[config.mk]
export PLATFORM = ihp-sg13g2
export DESIGN_NAME = control_botones
export DESIGN_NICKNAME = d
export VERILOG_FILES = /design/src/rtl/control_pkg.sv /design/src/rtl/boton_debounce.sv /design/src/rtl/control_botones.sv
export SDC_FILE = /design/constraint.sdc
export NUM_CORES = 1
export LEC_CHECK = 0
export ABC_AREA = 1
export BUFFER_PORTS_ARGS = -buffer_cell sg13g2_buf_2
export CORE_MARGIN = 24
export CORE_UTILIZATION = 55
export DETAILED_ROUTE_END_ITERATION = 10
export PLACE_DENSITY = 0.74
export SLEW_MARGIN = 25
export SYNTH_ARGS = -nofsm -noshare
export SYNTH_HDL_FRONTEND = slang
export SYNTH_SLANG_ARGS = --single-unit
[constraint.sdc]
create_clock -name clk_i -period 3 [get_ports clk_i]
set_input_delay 0.3 -clock clk_i [delete_from_list [all_inputs] [get_ports clk_i]]
set_output_delay 0.3 -clock clk_i [all_outputs]
set_load 0.02 [all_outputs]
[src/rtl/control_pkg.sv]
`default_nettype none
// ============================================================================
//  Module   : control_pkg
//  Brief    : Shared types and constants for the button controller: debounce
//             FSM state encoding, channel index map and default parameters.
//  Revision : 1.0 - initial release
// ============================================================================
package control_pkg;

    // Per-channel debounce FSM states
    typedef enum logic [1:0] {
        IDLE      = 2'd0,
        DEB_PRESS = 2'd1,
        HELD      = 2'd2,
        DEB_REL   = 2'd3
    } deb_state_t;

    // Channel index map of the front panel
    localparam int CH_AUMF  = 0;
    localparam int CH_BAJAF = 1;
    localparam int CH_AUMC  = 2;
    localparam int CH_BAJAC = 3;
    localparam int CH_MODO  = 4;
    localparam int CH_MRST  = 5;

    // Default parameter values
    localparam int N_CH_DEF    = 6;
    localparam int N_PAIR_DEF  = 2;
    localparam int DEB_CYC_DEF = 50000;
    localparam int CNT_W_DEF   = 16;
    localparam int REP_DLY_DEF = 25000000;
    localparam int REP_PER_DEF = 5000000;

    // Opposite channel of an up/down pair (2k <-> 2k+1)
    function automatic int partner_of(input int ch);
        return ch ^ 1;
    endfunction

endpackage
`default_nettype wire

[src/rtl/boton_debounce.sv]
`default_nettype none
// ============================================================================
//  Module   : boton_debounce
//  Brief    : One button channel: 2-flop synchroniser, IDLE/DEB_PRESS/HELD/
//             DEB_REL debounce FSM with saturating counter, registered press
//             event. Auto-repeat is built only when
//             CONTROL_BOTONES_AUTOREPEAT_EN is defined.
//  Revision : 1.0 - initial release
// ============================================================================
module boton_debounce
    import control_pkg::*;
#(
    parameter int DEB_CYC = DEB_CYC_DEF,
    parameter int CNT_W   = CNT_W_DEF
`ifdef CONTROL_BOTONES_AUTOREPEAT_EN
    ,
    parameter int REP_DLY = REP_DLY_DEF,
    parameter int REP_PER = REP_PER_DEF
`endif
) (
    input  logic clk_i,
    input  logic rst_n_i,
    input  logic btn_i,
    output logic event_o,
    output logic held_o,
    output logic level_o
);

    localparam logic [CNT_W-1:0] DEB_LAST = CNT_W'(DEB_CYC - 1);
    localparam logic [CNT_W-1:0] CNT_ONE  = CNT_W'(1);
    localparam logic [CNT_W-1:0] CNT_MAX  = {CNT_W{1'b1}};

    logic [1:0]       sync_q;
    logic             s;
    deb_state_t       state_q, state_d;
    logic [CNT_W-1:0] cnt_q, cnt_d, cnt_inc;
    logic             event_q, event_d;

    // Two-flop synchroniser for the raw asynchronous button level
    always_ff @(posedge clk_i or negedge rst_n_i) begin
        if (!rst_n_i) sync_q <= 2'b00;
        else          sync_q <= {sync_q[0], btn_i};
    end

    assign s       = sync_q[1];
    assign cnt_inc = (cnt_q == CNT_MAX) ? cnt_q : cnt_q + CNT_ONE;

`ifdef CONTROL_BOTONES_AUTOREPEAT_EN
    // Repeat counter is sized from the delays themselves, not CNT_W, so the
    // large default repeat timings still fit.
    localparam int REP_MAX = (REP_DLY > REP_PER) ? REP_DLY : REP_PER;
    localparam int REP_W   = (REP_MAX < 2) ? 1 : $clog2(REP_MAX + 1);
    localparam logic [REP_W-1:0] REP_DLY_LAST = REP_W'(REP_DLY - 1);
    localparam logic [REP_W-1:0] REP_PER_LAST = REP_W'(REP_PER - 1);
    localparam logic [REP_W-1:0] REP_ONE      = REP_W'(1);

    logic [REP_W-1:0] rcnt_q, rcnt_d;
    logic             rfirst_q, rfirst_d;

    // Repeat timer state: counts cycles spent continuously in HELD
    always_ff @(posedge clk_i or negedge rst_n_i) begin
        if (!rst_n_i) begin
            rcnt_q   <= '0;
            rfirst_q <= 1'b1;
        end else begin
            rcnt_q   <= rcnt_d;
            rfirst_q <= rfirst_d;
        end
    end
`endif

    // Next-state logic: debounce transitions, counter clear on every change
    always_comb begin
        state_d = state_q;
        cnt_d   = cnt_q;
        event_d = 1'b0;
        case (state_q)
            IDLE: begin
                if (s) begin
                    state_d = DEB_PRESS;
                    cnt_d   = '0;
                end
            end
            DEB_PRESS: begin
                if (!s) begin
                    state_d = IDLE;
                    cnt_d   = '0;
                end else if (cnt_q >= DEB_LAST) begin
                    state_d = HELD;
                    cnt_d   = '0;
                    event_d = 1'b1;
                end else begin
                    cnt_d = cnt_inc;
                end
            end
            HELD: begin
                if (!s) begin
                    state_d = DEB_REL;
                    cnt_d   = '0;
                end
            end
            DEB_REL: begin
                if (s) begin
                    state_d = HELD;
                    cnt_d   = '0;
                end else if (cnt_q >= DEB_LAST) begin
                    state_d = IDLE;
                    cnt_d   = '0;
                end else begin
                    cnt_d = cnt_inc;
                end
            end
            default: begin
                state_d = IDLE;
                cnt_d   = '0;
            end
        endcase
`ifdef CONTROL_BOTONES_AUTOREPEAT_EN
        // Any cycle not spent staying in HELD restarts the initial delay
        rcnt_d   = '0;
        rfirst_d = 1'b1;
        if (state_q == HELD && state_d == HELD) begin
            if (rcnt_q >= (rfirst_q ? REP_DLY_LAST : REP_PER_LAST)) begin
                event_d  = 1'b1;
                rcnt_d   = '0;
                rfirst_d = 1'b0;
            end else begin
                rcnt_d   = rcnt_q + REP_ONE;
                rfirst_d = rfirst_q;
            end
        end
`endif
    end

    // FSM state, debounce counter and event register
    always_ff @(posedge clk_i or negedge rst_n_i) begin
        if (!rst_n_i) begin
            state_q <= IDLE;
            cnt_q   <= '0;
            event_q <= 1'b0;
        end else begin
            state_q <= state_d;
            cnt_q   <= cnt_d;
            event_q <= event_d;
        end
    end

    assign event_o = event_q;
    assign held_o  = (state_q == HELD);
    assign level_o = (state_q == HELD) || (state_q == DEB_REL);

endmodule
`default_nettype wire

[src/rtl/control_botones.sv]
`default_nettype none
// ============================================================================
//  Module   : control_botones
//  Brief    : Front-panel button controller. N_CH debounced channels with
//             up/down pair arbitration and master inhibit (MEn). Optional
//             auto-repeat enabled by macro CONTROL_BOTONES_AUTOREPEAT_EN.
//  Revision : 1.0 - initial release
// ============================================================================
module control_botones
    import control_pkg::*;
#(
    parameter int N_CH    = N_CH_DEF,
    parameter int N_PAIR  = N_PAIR_DEF,
    parameter int DEB_CYC = DEB_CYC_DEF,
    parameter int CNT_W   = CNT_W_DEF,
    parameter int REP_DLY = REP_DLY_DEF,
    parameter int REP_PER = REP_PER_DEF
) (
    input  logic            clk_i,
    input  logic            rst_n_i,
    input  logic [N_CH-1:0] btn_i,
    input  logic            MEn,
    output logic [N_CH-1:0] pulse_o,
    output logic [N_CH-1:0] level_o
);

    logic [N_CH-1:0] ev, held, lvl, supp;
    logic [N_CH-1:0] pulse_d, pulse_q, level_d, level_q;

    generate
        for (genvar i = 0; i < N_CH; i++) begin : g_ch
            boton_debounce #(
                .DEB_CYC (DEB_CYC),
                .CNT_W   (CNT_W)
`ifdef CONTROL_BOTONES_AUTOREPEAT_EN
                ,
                .REP_DLY (REP_DLY),
                .REP_PER (REP_PER)
`endif
            ) u_deb (
                .clk_i   (clk_i),
                .rst_n_i (rst_n_i),
                .btn_i   (btn_i[i]),
                .event_o (ev[i]),
                .held_o  (held[i]),
                .level_o (lvl[i])
            );

            // A paired channel loses its event while the partner is HELD; a
            // simultaneous press leaves both HELD, so both are dropped.
            if (i < 2 * N_PAIR) begin : g_pair
                assign supp[i] = held[partner_of(i)];
            end else begin : g_solo
                assign supp[i] = 1'b0;
            end
        end
    endgenerate

    // Inhibit and arbitration: inhibited events are dropped, never queued
    always_comb begin
        pulse_d = MEn ? '0 : (ev & ~supp);
        level_d = MEn ? '0 : lvl;
    end

    // Output registers
    always_ff @(posedge clk_i or negedge rst_n_i) begin
        if (!rst_n_i) begin
            pulse_q <= '0;
            level_q <= '0;
        end else begin
            pulse_q <= pulse_d;
            level_q <= level_d;
        end
    end

    assign pulse_o = pulse_q;
    assign level_o = level_q;

endmodule
`default_nettype wire

# After elaboration in Yosys (flattened, before gate mapping)
# Cells that the tools add are included.
# classes
addsub,6
order_cmp,6
n_eq_ne,48
muxes,104
bitwise,2
reduce_logical,24
# ops
operator,n
$mux W16,36
$pmux W16 S4,6
$add A16 B1 Y16 const B,6
$eq A16 B16 Y1 const B,6
$ge A16 B16 Y1 const B,6
$mux W2,36
$pmux W2 S4,6
$eq A2 B2 Y1 const B,12
$reduce_and A4 Y1,6
$mux W1,18
$ne A3 B1 Y1 const B,6
$ne A3 B3 Y1 const B,6
$eq A2 B1 Y1 const B,6
$logic_not A2 Y1,6
$mux W6,2
$ne A2 B1 Y1 const B,6
$ne A2 B2 Y1 const B,6
$reduce_and A2 Y1,6
$and A6 B6 Y6,1
$logic_or A1 B1 Y1,6
$not A4 Y6,1
# totals
ff_bits,138
input_bits,9
output_inout_bits,12

# Logic depth before layout (Yosys ltp)
# Gate-level depths: netlist of the first run.
# depth
ltp_word,5
mapped_depth,12
mapped_depth_nobuf,11

# Hierarchy
# From an unflattened synthesis of the first run, not the netlist that was laid out.
# hier_totals
hier_cells,953
area_unflattened_um2,13535.4
# modules_own_cells
module,instances,cells_each,area_each_um2
boton_debounce (g_ch[0].u_deb ...),5,154,2126.5
boton_debounce (g_ch[5].u_deb),1,154,2124.7
control_botones,1,29,778.4

# Least setup slack after synthesis of the first run
# Ideal clock, no wire load.
# synth_path
kind,register to register
startpoint,reg g_ch[4].u_deb.cnt_q[0]
endpoint,reg g_ch[4].u_deb.cnt_q[0]
arrival_time_ns,1.229
path_slack_ns,1.653
stages_incl_launch_ff,12
period_less_slack_ns,1.347
cell_sequence,dfrbpq_1 -> nand2_2 -> nor3_2 -> nand4_1 -> nor3_2 -> nand3_1 -> nor3_2 -> nand2_2 -> buf_8 -> nand2_2 -> nand2_2 -> nand2_2
# synth_via
elab_chain_cells,5
# synth_rtl
element,line,source
"start, declared",boton_debounce.sv:36,"logic [CNT_W-1:0] cnt_q, cnt_d, cnt_inc;"
"start signal, assigned",boton_debounce.sv:143,cnt_q <= cnt_d;
$add A16 B1 Y16 / $eq A16 B16 Y1 (equally long branches),boton_debounce.sv:46,assign cnt_inc = (cnt_q == CNT_MAX) ? cnt_q : cnt_q + CNT_ONE;
$mux W16,boton_debounce.sv:46,
$mux W16 *,"boton_debounce.sv:88, boton_debounce.sv:106",
$mux W16 (on tied branches),"boton_debounce.sv:103, boton_debounce.sv:85",
$pmux W16 S4 *,boton_debounce.sv:77,case (state_q)
# Mark *: on every way between the ends. The rest lies on a longest branch, timed or not.
# A chain may end at the register's enable or synchronous reset.

# Worst setup path in the final report of the first run
# layout_path
startpoint,reg g_ch[0].u_deb.cnt_q[0]
endpoint,reg g_ch[0].u_deb.cnt_q[9]
# layout_via
elab_chain_cells,5
# layout_rtl
element,line
"start, declared",boton_debounce.sv:36
"start signal, assigned",boton_debounce.sv:143
$add A16 B1 Y16 / $eq A16 B16 Y1 (equally long branches),boton_debounce.sv:46
$mux W16,boton_debounce.sv:46
$mux W16 *,"boton_debounce.sv:88, boton_debounce.sv:106"
$mux W16 (on tied branches),"boton_debounce.sv:103, boton_debounce.sv:85"
$pmux W16 S4 *,boton_debounce.sv:77
# Marks and branches as above.

==> results.toml, run 1 <==
[route]
dr_wl_metal4_um = 188
vias = 5772
wire_per_inst_um = 18.5
first_pass_iters = 4
routed-wl-metal3_mm = 8.39
final_antenna_net_count = 0
wl_metal2_mm = 11.2
drc = 0
initialDrtViolationCount = 274
routed_via_density = 5.41
finalWirelength_mm = 19.7

[final_layout]
final_nets = 1068
post-route-util_pct = 64.5
multi_input_area_mm2 = 0.00650
antennaDiodeCount = 0
syn_to_final_growth_pct = 12.9
drive_gt1_share_pct = 27.6
seq_area_mm2 = 0.00676
fill_cells = 1259

[critical_path]
startpoint = "g_ch[0].u_deb.cnt_q[0]"
start_kind = "register"
path_cells = "nand2_2 > nor3_2 > nand4_1 > nor3_2 > nand3_1 > nor3_2 > nand2_2 > buf_1 > buf_1 > nand2_2 > nand2_2 > nand2_2"
ff2ff_setup_slack_ns = 1.24
critPathMaxStageDelay_ns = 0.23
crit_arrival_ns = 2.01
endpoint = "g_ch[0].u_deb.cnt_q[9]"
timing.rr.start = "g_ch[0].u_deb.cnt_q[0]"
worst-setup-path-type = "reg -> reg"
crit_slowest_cell = "dfrbpq_1"
path_common_cell = "nand2_2"
crit_fanout = 5
r2r-end = "g_ch[0].u_deb.cnt_q[9]"
endpoint_kind = "register"
required_ns = 3.26
r2r_cells = 12

[synth]
yosysSeqAreaShare_pct = 47.5
ys.warnings.count = 1
ys_ff_latch = 138
synth_top_area_share_pct = 47.5
yosys-top-cells-count = "nand2_1 (265), nand2_2 (185), dfrbpq_1 (138), inv_1 (94), nor2_1 (46)"
yosysMostFrequentCell = "nand2_1"
syn_inst = 959
syn_nets = 968
synth.avg_cell_area_um2 = 14.8
netlist_area_mm2 = 0.0142
ys.flop_type = "dfrbpq_1"
post-synth-top-area-cell = "dfrbpq_1"
synthTopCellsByArea = "dfrbpq_1 (48%), nand2_2 (14%), nand2_1 (14%)"
netlist-cell-type-count = 20

[die]
core.rowCount = 41
n_tap_cell = 0
die_w_um = 209
die_area_mm2 = 0.0436
ios = 21
core_mm2 = 0.0249
start_util_pct = 57.1
die_y_um = 209

[cts]
cts_tree = "done"
cts_made_buffers = 49
htreeDepth = 5
cts_num_sinks = 138
cts_setup_buffers = 0
clk_latency_ns = 0.37
cts_root_buf = "buf_8"
clk_path_buf_depth = 3
path_clk_slew_ns = 0.03

[place]
hpwl_mm = 14.3
gp_congestion = 0.470
place_ws_ns = 1.23
portBuffers = 20

[timing]
hold_viol = 0
min_period_ns = 1.76
worstMarginPinSlew_ns = 0.269
timing.fmax_ghz = 0.569
worst_slack_ns = 1.24
finalSetupTns_ns = 0
drv_fanout = 1
max_slew_margin_pct = 89.3
min_period_over_period_pct = 58.6
fin_skew_ns = 0.00806
slew_violations = 0
setup_viol = 0
rsz0062_at_grt = "false"

[global_routing]
grt_max_degree = 17
grt_pass1_wl_mm = 33.5
antenna_found_initial = 0
grt_overflow = 0
grt_pass1_vias = 5830
grt_use_total_pct = 6.19

[worst_hold_path]
hp-class = "in -> reg"

[pwr]
powerDensity_mw_per_mm2 = 304
total_power_mw = 4.88
peakVddDrop_v = 0.0175
p_leak_nw = 662

[run_status]
violations = "fanout limit"
status = "finished with violations"

[job]
drv_cap = 0
where the power goes:
group,internal (mW),switching [mW]
sequential,2.51,0.0146
combinational,0.0337,0.0723
clock,1.59,0.663
total,4.13,0.749
cell type report:
type | instances | area share, %
clock buffers | 49 | 9.36
clock inverters | 10 | 0.339
inverters | 102 | 3.55
multi-input cells | 688 | 40.5
flip-flops and latches | 138 | 42.1
repair buffers | 80 | 4.21
stage by stage:
step / hold WS [ns] / cell area, um^2 / std cells
2_1_floorplan: 0.184 / 14200 / 959
3_3_place_gp: 0.185 / 14400 / 1002
3_5_place_dp: 0.184 / 14400 / 1002
4_1_cts: 0.000116 / 16000 / 1065
5_1_grt: 0.0609 / 16100 / 1067
6_report: 0.0637 / 16100 / 1067
placed cells by master (no fill, tap or decap), types with 23 or more instances in the layout:
cell type,synthesis,final
nand2_1,265,265
nand2_2,185,185
dfrbpq_1,138,138
inv_1,94,104
buf_1,16,51
nor2_1,46,46
xnor2_1,42,42
nand3_1,36,36
buf_8,7,33
nor3_2,30,30
o21ai_1,28,28
buf_2,0,23
state kept, by name (all words and copies together) (netlist names):
signal	count
g_ch.u_deb.cnt_q	96
level_o	6
g_ch.u_deb.state_q	12
g_ch.u_deb.event_o	6
pulse_o	6
g_ch.u_deb.sync_q	12
worst min path at each step:
| stage | startpoint | end | slack, ns | cells past startpoint |
|---|---|---|---|---|
| 6_report | MEn | pulse_o[4] | 0.06 | 2 |
| 5_1_grt | MEn | pulse_o[4] | 0.06 | 2 |
| 4_1_cts | btn_i[2] | g_ch[2].u_deb.sync_q[0] | 0.0001 | 1 |
| 3_5_place_dp | g_ch[0].u_deb.sync_q[0] | g_ch[0].u_deb.sync_q[1] | 0.18 | 0 |
| 3_3_place_gp | g_ch[4].u_deb.sync_q[0] | g_ch[4].u_deb.sync_q[1] | 0.19 | 0 |
| 2_1_floorplan | g_ch[0].u_deb.sync_q[0] | g_ch[0].u_deb.sync_q[1] | 0.18 | 0 |
timing repair:
item	4_1_cts	5_1_grt
hold buffers	4	2
gates resized for setup	0	0
endpoints found under the setup margin	0	0
endpoints found under the hold margin	4	2
per-layer routing:
metal	vias to the layer above	track usage (%)	share of wire, %
Metal4	0	0	0.95
Metal2	2457	15.9	57
Metal5	-	0	0
Metal1	3277	-	-
Metal3	38	9.51	42
critical path: cells and delay by family, from the launching register on:
family                 cells  cell delay [ns]
flip-flops                 1             0.23
buffers and inverters      2             0.33
AND/OR/NAND/NOR           10             1.08
cells by family (layout without fill, tap and decap cells):
logic type                Yosys count  count (layout)  share of synthesized area [%]
buffers and inverters             133             241                           6.80
xor gates and xnor gates           42              42                           4.28
and+or+nand+nor                   600             600                           38.5
DFF                               138             138                           47.5
AOI/OAI and AO/OA                  46              46                           2.93
Power figures use the tool's default switching activity.
==> inputs of run 2 (changes only) <==
--- a/config.mk
+++ b/config.mk
@@ -5,7 +5,7 @@
 export SDC_FILE = /design/constraint.sdc
 export NUM_CORES = 1
 export LEC_CHECK = 0
-export ABC_AREA = 1
+export ABC_AREA = 0
 export BUFFER_PORTS_ARGS = -buffer_cell sg13g2_buf_2
 export CORE_MARGIN = 24
 export CORE_UTILIZATION = 55
==> constraint.sdc (replaced) <==
create_clock -name clk_i -period 1.65 [get_ports clk_i]
set_input_delay 0.165 -clock clk_i [delete_from_list [all_inputs] [get_ports clk_i]]
set_output_delay 0.165 -clock clk_i [all_outputs]
set_load 0.02 [all_outputs]
==> run 2 against run 1 <==
Net effect:
- the flow still finishes with violations (fanout limit)
- first-iteration DRC count up 21%
- via count rose by 7.9%
- final area decreased by 3.7%
- critical endpoint is now g_ch[3].u_deb.cnt_q[6]
==> results.toml, run 2 <==
[run_status]
status = "finished with violations"
violations = "fanout limit"

[global_routing]
antenna_found_initial = 0
grt_pass1_vias = 6020
grt_overflow = 0
grt_pass1_wl_mm = 35.0
grt_max_degree = 17
grt_use_total_pct = 6.78

[synth]
ys_ff_latch = 138
yosys-top-cells-count = "dfrbpq_1 (138), o21ai_1 (118), inv_1 (77), a21oi_1 (73), nand3_1 (73)"
ys.flop_type = "dfrbpq_1"
netlist-cell-type-count = 30
synthTopCellsByArea = "dfrbpq_1 (49%), o21ai_1 (7.8%), a21oi_1 (4.8%)"
syn_nets = 897
synth_top_area_share_pct = 49.5
ys.warnings.count = 1
post-synth-top-area-cell = "dfrbpq_1"
yosysMostFrequentCell = "dfrbpq_1"
syn_inst = 888
yosysSeqAreaShare_pct = 49.5
netlist_area_mm2 = 0.0137
synth.avg_cell_area_um2 = 15.4

[cts]
clk_latency_ns = 0.37
cts_num_sinks = 138
cts_root_buf = "buf_8"
htreeDepth = 5
cts_tree = "done"
clk_path_buf_depth = 3
post_cts_resized = 0
hold_buffers = 7
path_clk_slew_ns = 0.03
cts_made_buffers = 49
cts_setup_buffers = 0

[final_layout]
final_cell_area_mm2 = 0.0155
instances_no_fill = 988
regMostFlops = "g_ch.u_deb.cnt_q"
layout_commonest_cell = "dfrbpq_1"
fill_cells = 1235
top_regs = "g_ch.u_deb.cnt_q (96), g_ch.u_deb.state_q (12), g_ch.u_deb.sync_q (12)"
mostFrequentLayoutCells = "dfrbpq_1 (138), o21ai_1 (118), inv_1 (87), a21oi_1 (73), nand3_1 (73)"
syn_to_final_growth_pct = 13.2
antennaDiodeCount = 0
largest_reg_flops = 96
drive_gt1_share_pct = 8.20
final_nets = 989

[route]
final_antenna_net_count = 0
vias = 6230
routed_via_density = 6.31
drc = 0
finalWirelength_mm = 20.9
first_pass_iters = 4
initialDrtViolationCount = 331
wire_per_inst_um = 21.1

[timing]
hold_viol = 0
finalSetupTns_ns = 0
timing.fmax_ghz = 0.682
drv_fanout = 1
rsz0062_at_grt = "false"
slew_violations = 0
whs_ns = 0.0586
max_slew_margin_pct = 84.6
worstMarginPinSlew_ns = 0.387
fin_skew_ns = 0.00544
min_period_over_period_pct = 88.9
setup_viol = 0
min_period_ns = 1.47

[pwr]
total_power_mw = 8.90
peakVddDrop_v = 0.0179
p_leak_nw = 652
powerDensity_mw_per_mm2 = 575

[critical_path]
path_common_cell = "o21ai_1"
crit_slowest_cell = "nand4_1"
endpoint_kind = "register"
crit_fanout = 7
cp.buffers_inverters = 1
critical-path-top-delay-family = "simple AND/OR/NAND/NOR gates"
path_cells = "nand4_1 > nor4_2 > and2_1 > buf_1 > o21ai_1 > o21ai_1"
worst-setup-path-type = "reg -> reg"
critPathMaxStageDelay_ns = 0.31
required_ns = 1.89
start_kind = "register"
crit_arrival_ns = 1.70

[die]
core.rowCount = 41
start_util_pct = 56.0
ios = 21
die_area_mm2 = 0.0423
n_tap_cell = 0
core_mm2 = 0.0244
die_y_um = 206
die_w_um = 206

[place]
portBuffers = 20
gp_congestion = 0.477
hpwl_mm = 15.0
place_inst = 922
placed_cell_area_mm2 = 0.0138

[job]
drv_cap = 0

[worst_hold_path]
hp-class = "in -> async"
==> run 2: report_power, final <==
part	switching (mW)	internal, mW
clock network	1.19	2.89
registers	0.0290	4.57
logic	0.149	0.0802
total	1.36	7.53
==> run 2: routing by layer <==
layer,wire (um),part of all wire (%),up-vias,global-route usage [%]
Metal1,-,-,3383,-
Metal2,11300,54,2746,17.6
Metal3,8990,43,101,10.3
Metal4,565,2.7,0,0
Metal5,0,0,-,0
==> run 2: final cells by class <==
class                   count  area [um^2]  area share (%)
multi-input cells         611         5850            37.8
repair buffers            103          880            5.69
inverters                  77          419            2.71
flip-flops and latches    138         6760            43.7
clock inverters            10         54.4           0.352
clock buffers              49         1500            9.73
==> run 2: kinds of logic (layout without fill, tap and decap cells) <==
family,after synthesis,after routing,synth area share [%]
buffers and inverters,139,239,7.69
muxes,10,10,1.33
xor gates and xnor gates,6,6,0.638
and+or+nand+nor,376,376,25.6
AOI/OAI and AO/OA,219,219,15.2
DFF,138,138,49.5
==> run 2: final timing paths <==
check | start | endpoint | slack, ns | cells after the start
worst max-delay path | g_ch[3].u_deb.cnt_q[1] | g_ch[3].u_deb.cnt_q[6] | 0.18 | 6
worst min-delay path | rst_n_i | g_ch[4].u_deb.cnt_q[12] | 0.06 | 1
worst max register to register | g_ch[3].u_deb.cnt_q[1] | g_ch[3].u_deb.cnt_q[6] | 0.18 | 6
worst min register to register | g_ch[2].u_deb.sync_q[0] | g_ch[2].u_deb.sync_q[1] | 0.20 | 0
max in group asynchronous | rst_n_i | pulse_o[1] | 1.05 | 3
min in group clk_i | g_ch[2].u_deb.sync_q[0] | g_ch[2].u_deb.sync_q[1] | 0.20 | 0
==> run 2: per-stage QoR <==
step	util (%)	setup WS, ns
floorplan	-	0.518
global placement	56.5	0.266
detailed placement	56.5	0.198
CTS	63.4	0.196
global route	63.4	0.0313
finish	63.4	0.184
==> run 2: worst register-to-register path, stage by stage (launching register included) <==
cell and delay [ns]:
dfrbpq_1 0.23, nand4_1 0.32, nor4_2 0.28, and2_1 0.24, buf_1 0.15, o21ai_1 0.09, o21ai_1 0.04
==> inputs of run 3 (changes only) <==
--- a/config.mk
+++ b/config.mk
@@ -6,11 +6,11 @@
 export NUM_CORES = 1
 export LEC_CHECK = 0
 export ABC_AREA = 0
-export BUFFER_PORTS_ARGS = -buffer_cell sg13g2_buf_2
 export CORE_MARGIN = 24
 export CORE_UTILIZATION = 55
 export DETAILED_ROUTE_END_ITERATION = 10
-export PLACE_DENSITY = 0.74
+export DONT_BUFFER_PORTS = 1
+export PLACE_DENSITY = 0.73
 export SLEW_MARGIN = 25
 export SYNTH_ARGS = -nofsm -noshare
 export SYNTH_HDL_FRONTEND = slang
==> run 3 against run 2 <==
Net effect:
- the run ends with hold timing, fanout limit unresolved
- final area shrank 2.1%
- non-clock buffer count fell by 39
- cell count decreased by 3.9%
- wire length increased by 5.3%
- combinational power fell by 19%
- sequential share of layout area is 0.95 points higher
- power fell by 0.35%
- sequential power barely moved
- clock power about the same
- via count grew 2.3%
==> results.toml, run 3 (synthesized netlist as in run 2, its figures left out) <==
[run_status]
status = "finished with violations"
violations = "hold timing, fanout limit"

[critical_path]
critPathMaxStageDelay_ns = 0.23
worst-setup-path-type = "reg -> reg"
path_cells = "nor4_1 > nand2_1 > a221oi_1 > buf_1 > buf_1 > a21oi_1 > o21ai_1"
crit_slowest_cell = "dfrbpq_1"
start_kind = "register"
cp.buffers_inverters = 2
cp.depth = 7
critical-path-top-delay-family = "buffers and inverters"
endpoint_kind = "register"
r2r_cells = 7
crit_fanout = 8
crit_arrival_ns = 1.73
path_common_cell = "buf_1"
required_ns = 1.89

[global_routing]
grt-busiest-layer = "Metal2"
grt_use_total_pct = 6.97
gr-usage-metal2_pct = 18.6
grt_max_degree = 108
grt_overflow = 0
grt_pass1_vias = 6134
grtUsagemetal3_pct = 10.2
metal4_usage_pct = 0.0105
grt_pass1_wl_mm = 36.0
antenna_found_initial = 0

[final_layout]
layout_commonest_cell = "dfrbpq_1"
post-route-util_pct = 62.0
fill_cells = 1196
largest_reg_flops = 96
final_cell_area_mm2 = 0.0151
syn_to_final_growth_pct = 10.8
final_nets = 950
top_regs = "g_ch.u_deb.cnt_q (96), g_ch.u_deb.state_q (12), g_ch.u_deb.sync_q (12)"
mostFrequentLayoutCells = "dfrbpq_1 (138), o21ai_1 (118), inv_1 (87), a21oi_1 (73), nand3_1 (73)"
regMostFlops = "g_ch.u_deb.cnt_q"
antennaDiodeCount = 0
drive_gt1_share_pct = 5.90

[die]
die_y_um = 206
core_mm2 = 0.0244
core.rowCount = 41
start_util_pct = 56.0
ios = 21
n_tap_cell = 0
die_area_mm2 = 0.0423
die_w_um = 206

[timing]
drv_fanout = 1
timing.fmax_ghz = 0.672
slew_violations = 0
min_period_ns = 1.49
worst_slack_ns = 0.162
rsz0062_at_grt = "false"
fin_skew_ns = 0.00792
setup_viol = 0
worstMarginPinSlew_ns = 0.341
whs_ns = -0.0640
finalSetupTns_ns = 0
hold_viol = 105
min_period_over_period_pct = 90.2
max_slew_margin_pct = 86.4

[cts]
cts_num_sinks = 138
clk_path_buf_depth = 3
post_cts_resized = 0
cts_tree = "done"
hold_buffers = 9
clk_latency_ns = 0.37
htreeDepth = 5
path_clk_slew_ns = 0.03
cts_setup_buffers = 0
cts_root_buf = "buf_8"
cts_made_buffers = 49

[place]
placed_cell_area_mm2 = 0.0134
place_ws_ns = 0.184
hpwl_mm = 14.6
gp_congestion = 0.485
portBuffers = 0

[worst_hold_path]
hp-class = "in -> async"

[route]
first_pass_iters = 5
finalWirelength_mm = 22.0
vias = 6373
drc = 0
routed_via_density = 6.72
wire_per_inst_um = 23.2
initialDrtViolationCount = 393
final_antenna_net_count = 0

[pwr]
p_leak_nw = 681
powerDensity_mw_per_mm2 = 586
total_power_mw = 8.87
peakVddDrop_v = 0.00618

[job]
drv_cap = 0
-- run 3: final timing paths --
path / startpoint / endpoint / slack [ns]
worst max-delay path: g_ch[4].u_deb.cnt_q[10] / g_ch[4].u_deb.cnt_q[2] / 0.16
worst min-delay path: rst_n_i / g_ch[4].u_deb.cnt_q[6] / -0.06
worst max register to register: g_ch[4].u_deb.cnt_q[10] / g_ch[4].u_deb.cnt_q[2] / 0.16
min in group clk_i: btn_i[3] / g_ch[3].u_deb.sync_q[0] / 0.19
worst min register to register: g_ch[4].u_deb.sync_q[0] / g_ch[4].u_deb.sync_q[1] / 0.19
max in group asynchronous: rst_n_i / g_ch[4].u_deb.cnt_q[5] / 0.89
-- run 3: final cells by class --
type / instances / area [um^2] / share of cell area [%]
clock buffer: 49 / 1500 / 9.94
multi-input combinational: 611 / 5850 / 38.6
sequential: 138 / 6760 / 44.7
inverter: 77 / 419 / 2.77
clock inverter: 10 / 54.4 / 0.360
timing repair buffer: 64 / 550 / 3.63
-- run 3: worst register-to-register path, stage delays in order, from the launching register on --
cell and delay (ns):
dfrbpq_1 0.23, nor4_1 0.20, nand2_1 0.13, a221oi_1 0.18
buf_1 0.20, buf_1 0.21, a21oi_1 0.12, o21ai_1 0.10
-- run 3: metrics by stage --
step / cells / hold slack (ns)
3_5_place_dp: 874 / 0.184
5_1_grt: 949 / 0.00716
4_1_cts: 942 / 0.0186
6_report: 949 / -0.0640
3_3_place_gp: 874 / 0.185
2_1_floorplan: 888 / 0.184
-- run 3: where the power goes --
part	total [mW]	switching [mW]	internal, mW
logic	0.185	0.118	0.0675
clock network	4.09	1.20	2.89
registers	4.59	0.0297	4.57
total	8.87	1.34	7.52
-- run 3: per-layer routing --
metal,vias to the layer above,routed length (um),share of wire [%]
Metal5,-,0,0
Metal4,0,643,2.9
Metal3,159,9180,42
Metal2,2896,12200,55
Metal1,3318,-,-
